**src/rtl/alu_arb_seq.sv**
```systemverilog
// alu_arb_seq: accepts one operation at a time from two requesters, runs it on the shared 8-bit ALU,
// and returns the captured result. Macro ALU_ARB_RR_EN selects round-robin; default is fixed priority (req0 first).
module alu_arb_seq #(
  parameter int unsigned LAT = 1
) (
  input  logic       clk,
  input  logic       rst_n,
  input  logic       req0,
  input  logic       req1,
  input  logic [3:0] op0,
  input  logic [3:0] op1,
  input  logic [7:0] a0,
  input  logic [7:0] b0,
  input  logic [7:0] a1,
  input  logic [7:0] b1,
  output logic       gnt0,
  output logic       gnt1,
  output logic       done0,
  output logic       done1,
  output logic [7:0] result,
  output logic       err,
  output logic       busy,
  output logic [7:0] alu_a,
  output logic [7:0] alu_b,
  output logic [1:0] alu_sel,
  output logic [1:0] alu_fn,
  input  logic [7:0] alu_res
);

  typedef enum logic [1:0] {IDLE, EXEC, DONE} state_t;

  localparam logic [3:0] CNT_INIT = 4'(LAT - 1);

  state_t     state_q;
  logic [3:0] cnt_q;
  logic       owner_q;
  logic       illegal_q;
  logic       gnt0_q, gnt1_q, done0_q, done1_q, err_q;
  logic [7:0] result_q;
  logic [7:0] alu_a_q, alu_b_q;
  logic [1:0] alu_sel_q, alu_fn_q;

  logic       pick1_d;
  logic [3:0] op_d;
  logic [7:0] a_d, b_d;
  logic       illegal_d;

`ifdef ALU_ARB_RR_EN
  logic last_q;

  // On a tie the requester that was not granted last wins.
  always_comb begin
    pick1_d = 1'b0;
    if (req0 && req1) begin
      pick1_d = ~last_q;
    end else begin
      pick1_d = req1;
    end
  end
`else
  always_comb begin
    pick1_d = 1'b0;
    pick1_d = !req0 && req1;
  end
`endif

  assign op_d      = pick1_d ? op1 : op0;
  assign a_d       = pick1_d ? a1  : a0;
  assign b_d       = pick1_d ? b1  : b0;
  assign illegal_d = (op_d[3:2] == 2'b11);

  // Single FSM: every output is a register so the ALU and requesters see glitch-free levels.
  always_ff @(posedge clk or negedge rst_n) begin
    if (!rst_n) begin
      state_q   <= IDLE;
      cnt_q     <= 4'd0;
      owner_q   <= 1'b0;
      illegal_q <= 1'b0;
      gnt0_q    <= 1'b0;
      gnt1_q    <= 1'b0;
      done0_q   <= 1'b0;
      done1_q   <= 1'b0;
      err_q     <= 1'b0;
      result_q  <= 8'h00;
      alu_a_q   <= 8'h00;
      alu_b_q   <= 8'h00;
      alu_sel_q <= 2'b00;
      alu_fn_q  <= 2'b00;
`ifdef ALU_ARB_RR_EN
      last_q    <= 1'b1;
`endif
    end else begin
      gnt0_q  <= 1'b0;
      gnt1_q  <= 1'b0;
      done0_q <= 1'b0;
      done1_q <= 1'b0;
      err_q   <= 1'b0;
      case (state_q)
        IDLE: begin
          if (req0 || req1) begin
            gnt0_q    <= !pick1_d;
            gnt1_q    <= pick1_d;
            owner_q   <= pick1_d;
            illegal_q <= illegal_d;
            alu_a_q   <= a_d;
            alu_b_q   <= b_d;
            alu_sel_q <= illegal_d ? 2'b00 : op_d[3:2];
            alu_fn_q  <= illegal_d ? 2'b00 : op_d[1:0];
            cnt_q     <= CNT_INIT;
            state_q   <= EXEC;
          end
        end
        EXEC: begin
          if (cnt_q == 4'd0) begin
            result_q  <= illegal_q ? 8'h00 : alu_res;
            done0_q   <= !owner_q;
            done1_q   <= owner_q;
            err_q     <= illegal_q;
            alu_a_q   <= 8'h00;
            alu_b_q   <= 8'h00;
            alu_sel_q <= 2'b00;
            alu_fn_q  <= 2'b00;
            state_q   <= DONE;
          end else begin
            cnt_q <= cnt_q - 4'd1;
          end
        end
        DONE: begin
`ifdef ALU_ARB_RR_EN
          last_q  <= owner_q;
`endif
          state_q <= IDLE;
        end
        default: state_q <= IDLE;
      endcase
    end
  end

  assign gnt0    = gnt0_q;
  assign gnt1    = gnt1_q;
  assign done0   = done0_q;
  assign done1   = done1_q;
  assign err     = err_q;
  assign result  = result_q;
  assign busy    = (state_q != IDLE);
  assign alu_a   = alu_a_q;
  assign alu_b   = alu_b_q;
  assign alu_sel = alu_sel_q;
  assign alu_fn  = alu_fn_q;

endmodule

```
**config.mk**
```make
export PLATFORM = asap7
export DESIGN_NAME = alu_arb_seq
export DESIGN_NICKNAME = d
export VERILOG_FILES = /design/src/rtl/alu_arb_seq.sv
export SDC_FILE = /design/constraint.sdc
export NUM_CORES = 1
export LEC_CHECK = 0
export ABC_AREA = 1
export BUFFER_PORTS_ARGS = -buffer_cell BUFx2_ASAP7_75t_R
export CORE_MARGIN = 1
export CORE_UTILIZATION = 30
export CORNER = TC
export CTS_CLUSTER_DIAMETER = 30
export DETAILED_ROUTE_END_ITERATION = 7
export PLACE_DENSITY = 0.56
export REMOVE_ABC_BUFFERS = 1
export SYNTH_ARGS = -nofsm -noshare
export SYNTH_HDL_FRONTEND = slang
export SYNTH_SLANG_ARGS = --single-unit
```
**constraint.sdc**
```tcl
# times in ps, capacitances in fF
create_clock -name clk -period 270 [get_ports clk]
set_clock_uncertainty 15 [all_clocks]
set_input_delay 27 -clock clk [delete_from_list [all_inputs] [get_ports clk]]
set_output_delay 27 -clock clk [all_outputs]
set_load 2 [all_outputs]
```
Yosys cells after proc, flatten, opt, wreduce, memory -nomap -nowiden --
Cells that the tools add are included.
Word-level totals: bits in registers 41, input bits 52, output and inout port bits 34
Cells by class: $add $sub $neg 1, eq/ne operators 5, mux-type cells 32, reductions and logical operators 14
Operators by type and width (number):
- two-way mux 8 bit | 6
- one-hot mux 8 bit (2 select lines) | 2
- two-way mux 2 bit | 7
- two-way mux 4 bit | 3
- one-hot mux 2 bit (2 select lines) | 3
- two-way mux 1 bit | 10
- one-hot mux 4 bit (2 select lines) | 1
- != test 2 bit, second input constant | 3
- AND reduction 2 bit | 3
- AND reduction 3 bit | 2
- logical NOT 4 bit | 1
- nonzero test 2 bit | 2
- subtractor 4 x 1 -> 4 bit, second input constant | 1
- logical NOT 1 bit | 3
- == test 2 x 1 -> 1 bit, second input constant | 1
- == test 2 bit, second input constant | 1
- logical NOT 2 bit | 1
- logical AND 1 bit | 1
- logical OR 1 bit | 1

Depth between registers and ports, before layout --
Gate-level depths: netlist of the first run.
word-level depth 7, depth in mapped cells 8, gate-level depth less buffers 6

Worst setup path after synthesis of the first run --
No wires, ideal clock.
kind flip-flop to flip-flop, from reg cnt_q[0], to reg alu_a_q[0], in the netlist alu_a[0], library setup time 28.3 ps, arrival time 228.4 ps, path slack -1.7 ps, cell stages (with the launch flop) 7, clock period less this slack 271.7 ps, cells stage by stage DFFASRHQNx1 > NAND2x1 > NOR2x1 > AOI21x1 > BUFx3 > NAND2x1 > OAI21x1
On the way: longest elaborated chain between the ends 3
RTL lines:
- from (decl) | line 35 | logic [3:0] cnt_q;
- from (signal assigned) | line 125 | cnt_q <= cnt_q - 4'd1;
- logical NOT 4 bit | line 114 | if (cnt_q == 4'd0) begin
- != test 2 bit (no source line)
- AND reduction 3 bit (no source line)
- to (signal assigned) | line 85 | alu_a_q <= 8'h00;
- to (signal assigned) | line 105 | alu_a_q <= a_d;
- to (signal assigned) | line 119 | alu_a_q <= 8'h00;
- to (decl) | line 40 | logic [7:0] alu_a_q, alu_b_q;
Every way passes these cells. A chain may end at the register's enable or synchronous reset.

Worst setup path after layout of the first run --
from reg cnt_q[1], to reg alu_b_q[4], in the netlist alu_b[4]
On the way: longest elaborated chain between the ends 3
RTL lines:
- logical NOT 4 bit | line 114
- != test 2 bit (no source line)
- AND reduction 3 bit (no source line)
- to (signal assigned) | line 86 | alu_b_q <= 8'h00;
- to (signal assigned) | line 106 | alu_b_q <= b_d;
- to (signal assigned) | line 120 | alu_b_q <= 8'h00;
- to (decl) | line 40
Every way passes these cells.

==> results of run 1 <==
[repair_timing]
| action | CTS | global route |
|---|---|---|
| hold buffers | 51 | 0 |
| setup endpoints to repair | 0 | 6 |
| setup buffers | 0 | 0 |
| gates resized for setup | 0 | 3 |
| endpoints found under the hold margin | 70 | 0 |
[sequential cells by signal, indices dropped and copies added (netlist names)]
register and cells:
state_q 2, gnt0 1, alu_a 8, done0 1, illegal_q 1, cnt_q 4, alu_b 8, gnt1 1
alu_fn 2, result 8, done1 1, alu_sel 2, owner_q 1, err 1
[layer usage]
layer / GRT usage, % / up-vias / routed length, um / part of all wire [%]
M7: 0 / - / 0 / 0
M1: - / 1124 / - / -
M6: 0 / 0 / 0 / 0
M3: 11.6 / 137 / 356 / 48
M2: 12.2 / 1477 / 279 / 38
M4: 1.73 / 67 / 48 / 6.5
M5: 3.25 / 0 / 58 / 7.8
[stage by stage]
step           hold WS (ps)  cells  setup slack (ps)  power, mW  cell area, um^2
3_3_place_gp           42.9    467              11.1      0.875             45.1
4_1_cts               0.166    526              4.53       1.04             49.8
5_1_grt                1.04    526             0.568       1.09             49.9
2_1_floorplan         -9.16    290              -190      0.699             35.1
3_5_place_dp           43.2    467              4.18      0.878             45.1
6_report              -1.99    526              11.0       1.04             49.9
[cell usage in the layout (no fill, tap or decap)]
cell type	count
NAND2x2	2
OAI22x1	2
NAND2x1	67
INVx2	2
OA21x2	1
TIEHIx1	41
AOI211x1	2
BUFx2	137
AOI21x1	7
INVx3	1
AND2x2	2
DFFASRHQNx1	41
AO21x1	26
BUFx4f	1
BUFx6f	5
OAI21x1	27
NOR2x2	2
NOR2x1	20
INVx1	45
NAND3x1	2
BUFx3	8
BUFx4	5
BUFx10	2
[power groups by stage]
stage | Combinational, mW | Clock (mW) | Sequential [mW]
2_1_floorplan | 0.403 | 0 | 0.296
3_3_place_gp | 0.580 | 0 | 0.295
3_5_place_dp | 0.583 | 0 | 0.295
4_1_cts | 0.624 | 0.130 | 0.290
5_1_grt | 0.659 | 0.135 | 0.293
6_report | 0.622 | 0.126 | 0.289
[cells by family after synthesis]
logic type	Yosys count	synth area share [%]
buffers and inverters	61	9.40
and+or+nand+nor	95	25.1
other	1	0.127
AOI/OAI and AO/OA	65	20.3
DFF	41	45.1
[path summary, 6_finish.rpt]
check	cells after the start	end	slack (ps)	from
min reg2reg	1	alu_sel[0]	41	alu_sel[0]
min in group clk	4	gnt0	3	req0
min	2	alu_a[2]	-2	rst_n
max reg2reg	6	alu_b[4]	11	cnt_q[1]
max in group asynchronous	2	result[1]	199	rst_n
max	6	alu_b[4]	11	cnt_q[1]
[cell type report]
class / instances / area [um^2] / share of cell area, %
flip-flops and latches: 41 / 15.5 / 31.2
well taps: 78 / 2.27 / 4.56
tie cells: 41 / 1.79 / 3.59
multi-input cells: 160 / 15.7 / 31.4
repair buffers: 150 / 11.5 / 23.0
clock buffers: 8 / 0.991 / 1.99
inverters: 48 / 2.16 / 4.32
==> results.toml, run 1 <==
[setup_path]
startpoint_type = "flop"
cp-end-kind = "flop"
path_max_fanout = 20
max_stage_delay_ps = 67
crit_chain = "NAND2x1, NOR2x2, AOI21x1, BUFx6f, NAND2x1, OAI21x1"
cp.arrival_ps = 282
slowest_stage = "DFFASRHQNx1"
crit_buf_inv = 1
crit_type = "reg2reg"
worstPathRequired_ps = 293
crit_top_cell = "NAND2x1"
critPathTopFamily = "simple AND/OR/NAND/NOR gates"

[floorplan]
core_area_um2 = 112
die_area_um2 = 162
start_util_pct = 30.7
die_width_um = 12.7
die_h_um = 12.7
io_pins = 86
rows = 39

[synthesis]
synthMostInstantiatedCell = "NAND2x1"
yosysWarnings = 1
async_flop_share_pct = 100
yosysSeqAreaShare_pct = 45.1
synth_area_um2 = 34.4
postSynthCellCount = 263
synth_area_leaders = "DFFASRHQNx1, NAND2x1, OAI21x1"
synth.avg_cell_area_um2 = 0.131
synth_common_cells = "NAND2x1, INVx1, DFFASRHQNx1"
synth_cell_types = 20
synth_top_area_share_pct = 45.1
synth_top_area_cell = "DFFASRHQNx1"
ys_seq_elements = 41
synthFlopType = "DFFASRHQNx1"

[drt]
viasPerCell = 5.33
ant_nets = 0
avgRoutedWirePerCell_um = 1.41
wirelength_um = 744
drt_iter0_markers = 41
via_count = 2805
route.detailed.drc = 0
first_pass_iters = 2

[status]
status = "finished with violations"
violations = "hold timing"

[place]
io_buffer_count = 85
place_congestion = 0.537
hpwlAfterDp_um = 567

[clock_tree]
clk_pin_slew_ps = 24
clock_latency_ps = 56
clock_sinks = 41
htreeDepth = 2
cts_buffers = 5
clockRootBuffer = "BUFx4"
clockBufferDepth = 2
cts_tree = "built"

[sta]
setup_violations = 0
fin_crit_ps = 259
fin_crit_sh_pct = 95.9
hold_ws_ps = -1.99
setup_tns_ps = 0
worst_pin_slew_ps = 187
finalMaxSlewViolations = 0
max_freq_mhz = 3860
rsz0062_at_grt = "false"
hold_viol = 1
relSlewSlack_pct = 41.6

[global_route]
grt_usage_pct = 5.85
grt_pass1_vias = 2809
grt_pass1_wl_um = 1240
overflow = 0
grt_max_degree = 42

[job]
drv_cap = 0

[finish]
drive_gt1_share_pct = 37.5
final_util_pct = 44.5
nFillCells = 651
num_antenna_cells = 0
num-nets-final = 499
syn_to_final_growth_pct = 44.9

[power_and_ir_drop]
power_frac_seq_pct = 27.9
p_leak_nw = 33.9
comb_power_share_pct = 60.0
power_density_nw_per_um2 = 20800
p_clk_share_pct = 12.1
switching_share_pct = 43.9
ir_drop_mv = 5.77
internal-power_mw = 0.582
switchingPower_mw = 0.455

[hold_path]
hp-class = "in2async"
(Power assumes the default switching activity.)
==> inputs of run 2 (changes only) <==
- CORE_UTILIZATION: 30 -> 47
- PLACE_DENSITY: 0.56 -> 0.79
==> run 2 against run 1 <==
Net effect:
- the run still ends with hold timing unresolved
- maximum frequency shrank 0.56%
- setup slack worse by 1.5 ps
- critical path depth is the same
- sequential power up 1%
- non-clock buffer count is the same
- routed wire length is 4.7% lower
- hold slack improved by 1.9 ps
- design area fell by 2.0%
- cell count fell by 3.2%
- clock power decreased by 27%
- critical path type unchanged
- largest cell class unchanged
- largest power group unchanged
==> results.toml, run 2 (synthesized netlist as in run 1, its figures left out) <==
[status]
status = "finished with violations"
violations = "hold timing"

[finish]
drive_gt1_share_pct = 37.4
syn_to_final_growth_pct = 42.0
num_antenna_cells = 0
layout_commonest_cell = "BUFx2"
num-nets-final = 499
most-common-layout-cells = "BUFx2, NAND2x1, INVx1"

[drt]
ant_nets = 0
viasPerCell = 5.39
avgRoutedWirePerCell_um = 1.39
drt_iter0_markers = 41
route.detailed.drc = 0
first_pass_iters = 3
via_count = 2744
wirelength_um = 709

[power_and_ir_drop]
ir_drop_mv = 10.1
p_leak_nw = 33.0
power_density_nw_per_um2 = 20300

[floorplan]
rows = 31
io_pins = 86
die_area_um2 = 111
core_area_um2 = 71.4
die_h_um = 10.6
start_util_pct = 48.2
die_width_um = 10.6

[place]
place_congestion = 0.521
hpwlAfterDp_um = 538
io_buffer_count = 85

[clock_tree]
clockBufferDepth = 2
htreeDepth = 2
clock_latency_ps = 55
clk_pin_slew_ps = 39
clockRootBuffer = "BUFx2"
cts_tree = "built"
cts_buffers = 5
clock_sinks = 41

[setup_path]
crit_chain = "NAND2x2, NOR2x2, AOI21x1, BUFx10, NAND2x1, OAI21x1"
cp-end-kind = "flop"
reg2regPathDepth = 6
max_stage_delay_ps = 83
critPathTopFamily = "flip-flops"
r2r_end = "alu_b[4]"
crit_type = "reg2reg"
crit_buf_inv = 1
path_max_fanout = 32
rr_startpoint = "state_q[0]"
startpoint_type = "flop"
cp.arrival_ps = 279
worstPathRequired_ps = 289
r2r_slack_ps = 10
slowest_stage = "DFFASRHQNx1"
crit_path_start = "state_q[0]"

[global_route]
grt_pass1_vias = 2873
overflow = 0
grt_usage_pct = 8.30
grt_pass1_wl_um = 1200
grt_max_degree = 42

[sta]
hold_ws_ps = -0.111
fin_crit_ps = 260
setup_tns_ps = 0
hold_viol = 1
relSlewSlack_pct = 44.1
finalMaxSlewViolations = 0
fin_crit_sh_pct = 96.5
max_freq_mhz = 3840
rsz0062_at_grt = "false"
worst_pin_slew_ps = 179
setup_violations = 0

[hold_path]
hp-class = "in2async"

[job]
drv_cap = 0
==> run 2: cell types whose count changed in the layout (fill, tap and decap cells not counted) <==
cell    before  now
BUFx3        8   10
BUFx4f       1    0
BUFx6f       5    1
BUFx2      137  143
INVx3        1    2
BUFx4        5    0
==> run 2: timing repair <==
item                                   in CTS  in global routing
hold buffers                               53                  0
setup endpoints to repair                   0                 16
endpoints found under the hold margin      70                  0
setup buffers                               0                  0
resized for setup                           0                  4
==> run 2: worst register-to-register path, delay by kind of cell, from the launching register on <==
kind                   cells  stage delay (ps)
DFF                        1               83
buffers and inverters      1               38
and+or+nand+nor            3               74
AOI/OAI and AO/OA          2               30
==> run 2: area by class of cell <==
cell class	instances	area [um^2]
fillers	387	22.5
multi-input cells	160	15.7
flip-flops and latches	41	15.5
repair buffers	150	11.3
inverters	48	2.16
well taps	62	1.81
tie cells	41	1.79
clock buffers	6	0.569
clock inverters	1	0.0729
==> run 2: report_power, final <==
part / internal (mW) / switching, mW
clock network: 0.0360 / 0.0563
logic: 0.251 / 0.354
registers: 0.254 / 0.0397
total: 0.540 / 0.450
==> run 2: worst max-delay path by stage <==
stage | to | slack, ps | depth (start not counted)
floorplan | alu_sel[0] | -190 | 5
global placement | alu_a[6] | 11 | 6
detailed placement | alu_a[7] | 8 | 6
CTS | alu_fn[0] | 5 | 8
global route | alu_b[1] | 2 | 6
finish | alu_b[4] | 10 | 6
==> run 2: metrics by stage <==
stage	std cells	instance area [um^2]	worst slack [ps]	total power [mW]	util (%)
2_1_floorplan	290	35.1	-190	0.699	-
3_5_place_dp	449	44.3	8.21	0.854	62.0
6_report	509	48.9	9.50	0.991	68.5
4_1_cts	509	48.8	4.82	0.987	68.3
5_1_grt	509	48.9	2.14	1.03	68.5
3_3_place_gp	449	44.3	11.4	0.846	62.0
==> run 2: metal layers <==
metal	part of all wire, %	routed length, um	vias up	GRT usage, %
M1	-	-	1123	-
M2	32	228	1395	16.0
M3	52	366	155	18.0
M4	7.8	55	71	2.19
M5	8.2	58	0	4.18
M6	0	0	0	0
M7	0	0	-	0
==> inputs of run 3 (changes only) <==
--- a/config.mk
+++ b/config.mk
@@ -7,3 +7,3 @@
 export LEC_CHECK = 0
-export ABC_AREA = 1
+export ABC_AREA = 0
 export BUFFER_PORTS_ARGS = -buffer_cell BUFx2_ASAP7_75t_R
@@ -14,3 +14,3 @@
 export DETAILED_ROUTE_END_ITERATION = 7
-export PLACE_DENSITY = 0.79
+export PLACE_DENSITY = 0.82
 export REMOVE_ABC_BUFFERS = 1
--- a/constraint.sdc
+++ b/constraint.sdc
@@ -5,2 +5,2 @@
 set_output_delay 27 -clock clk [all_outputs]
-set_load 2 [all_outputs]
+set_load 0.5 [all_outputs]
==> run 3 against run 2 <==
Net effect:
- the flow still finishes with violations (hold timing)
- sequential power down 5%
- sequential cell count unchanged
- hold slack worse by 3.7 ps
- largest power group unchanged
==> results.toml, run 3 <==
[drt]
drt_iter0_markers = 89
first_pass_iters = 4
route.detailed.drc = 0
ant_nets = 0
m4_length_um = 84
dr_wl_m3_um = 342
via_count = 2826
m2Wirelength_um = 251
viasPerCell = 6.16
wirelength_um = 740
avgRoutedWirePerCell_um = 1.61

[synthesis]
synth_comb_area_leader = "compound AO/OA/AOI/OAI gates"
postSynthCellCount = 241
synth_top_area_cell = "DFFASRHQNx1"
synthXorXnorAreaFrac_pct = 0
synth-compound-area-share_pct = 26.4
synth_common_cells = "INVx1, DFFASRHQNx1, AND3x1"
yosysWarnings = 1
synth.avg_cell_area_um2 = 0.135
synth_cell_types = 26
synthAdderAreaFrac_pct = 0
synth_area_um2 = 32.5
synth_top_area_share_pct = 47.8
synthSimpleGateAreaFrac_pct = 14.0
yosysSeqAreaShare_pct = 47.8
ys_seq_elements = 41
synthFlopType = "DFFASRHQNx1"
synthMostInstantiatedCell = "INVx1"
synth_area_leaders = "DFFASRHQNx1, AND3x1, AO21x1"
async_flop_share_pct = 100

[status]
violations = "hold timing"
status = "finished with violations"

[setup_path]
reg2regPathDepth = 7
crit_type = "reg2reg"
crit_chain = "INVx2, NAND2x1, OR3x1, INVx2, BUFx6f, AND3x1, AO21x1"
worstPathRequired_ps = 291
cp-end-kind = "flop"
cp.arrival_ps = 283
max_stage_delay_ps = 74
startpoint_type = "flop"
slowest_stage = "DFFASRHQNx1"
crit_top_cell = "INVx2"
path_max_fanout = 9

[global_route]
grtUsagem3_pct = 16.3
grt_pass1_wl_um = 1200
grt_usage_pct = 8.53
overflow = 0
top_usage_layer = "M2"
grt.m2_usage_pct = 18.2
grt_pass1_vias = 2681
grt_max_degree = 42
m4_usage_pct = 2.47

[sta]
fin_crit_ps = 262
fin_crit_sh_pct = 96.9
rsz0062_at_grt = "false"
relSlewSlack_pct = 42.2
hold_ws_ps = -3.78
setup_violations = 0
finalMaxSlewViolations = 0
setup_tns_ps = 0
hold_viol = 4
worst_pin_slew_ps = 185
max_freq_mhz = 3820

[finish]
most-common-layout-cells = "BUFx2, INVx1, DFFASRHQNx1, TIEHIx1, AND3x1"
num-nets-final = 450
nFillCells = 371
syn_to_final_growth_pct = 38.0
layout_commonest_cell = "BUFx2"
final_area_um2 = 44.8
drive_gt1_share_pct = 46.1
num_antenna_cells = 0
final_util_pct = 67.0

[hold_path]
hp-class = "in2async"

[floorplan]
die_width_um = 10.3
core_area_um2 = 66.9
start_util_pct = 48.6
die_h_um = 10.3
die_area_um2 = 106
rows = 30
io_pins = 86

[clock_tree]
clockRootBuffer = "BUFx2"
cts_buffers = 5
clk_pin_slew_ps = 39
clockBufferDepth = 2
clock_latency_ps = 54
cts_tree = "built"
clock_sinks = 41
htreeDepth = 2

[place]
io_buffer_count = 85
hpwlAfterDp_um = 552
placed_cell_area_um2 = 42.0
place_congestion = 0.515

[power_and_ir_drop]
ir_drop_mv = 5.28
power_density_nw_per_um2 = 18000
p_leak_nw = 31.8
finalPower_mw = 0.808

[job]
drv_cap = 0
run 3: worst max-delay path: cells and delay by family (launching register included):
| kind | cells | cell delay [ps] |
|---|---|---|
| simple gates | 3 | 75 |
| compound gates | 1 | 17 |
| flops | 1 | 74 |
| buf+inv | 3 | 60 |
run 3: layer usage:
metal	vias to the layer above	part of all wire, %
M7	-	0
M6	0	0
M5	0	8.4
M4	57	11
M3	233	46
M2	1457	34
M1	1079	-
run 3: metrics by stage:
step	setup slack, ps	cells
3_5_place_dp	11.9	422
4_1_cts	4.39	456
6_report	8.34	459
2_1_floorplan	-89.9	262
5_1_grt	0.0149	459
3_3_place_gp	19.0	422
run 3: final cells by class:
type / instances / area [um^2] / area share (%)
inverter: 48 / 2.13 / 4.75
clock inverter: 2 / 0.146 / 0.325
tap: 60 / 1.75 / 3.90
clock buffer: 6 / 0.569 / 1.27
multi-input combinational: 132 / 13.2 / 29.3
timing repair buffer: 129 / 9.77 / 21.8
sequential: 41 / 15.5 / 34.7
tie: 41 / 1.79 / 4.00
run 3: path summary, 6_finish.rpt:
path | startpoint | endpoint | slack, ps
min in group clk | alu_res[7] | result[7] | 3
min | rst_n | alu_b[0] | -4
min reg2reg | owner_q | done1 | 47
max reg2reg | state_q[0] | result[1] | 8
max | state_q[0] | result[1] | 8
max in group asynchronous | rst_n | result[1] | 198
run 3: cell families after synthesis:
group | after synthesis
buffers and inverters | 67
AOI/OAI and AO/OA | 81
other | 1
and+or+nand+nor | 51
DFF | 41
run 3: timing repair:
action,CTS,global route
resized for setup,0,1
setup endpoints to repair,0,17
hold buffers,26,1
endpoints found under the hold margin,56,1
setup buffers,0,2
run 3: power by group:
group / total (mW) / switching (mW) / internal (mW)
logic: 0.433 / 0.210 / 0.223
clock network: 0.0969 / 0.0594 / 0.0375
registers: 0.278 / 0.0316 / 0.246
total: 0.808 / 0.301 / 0.507
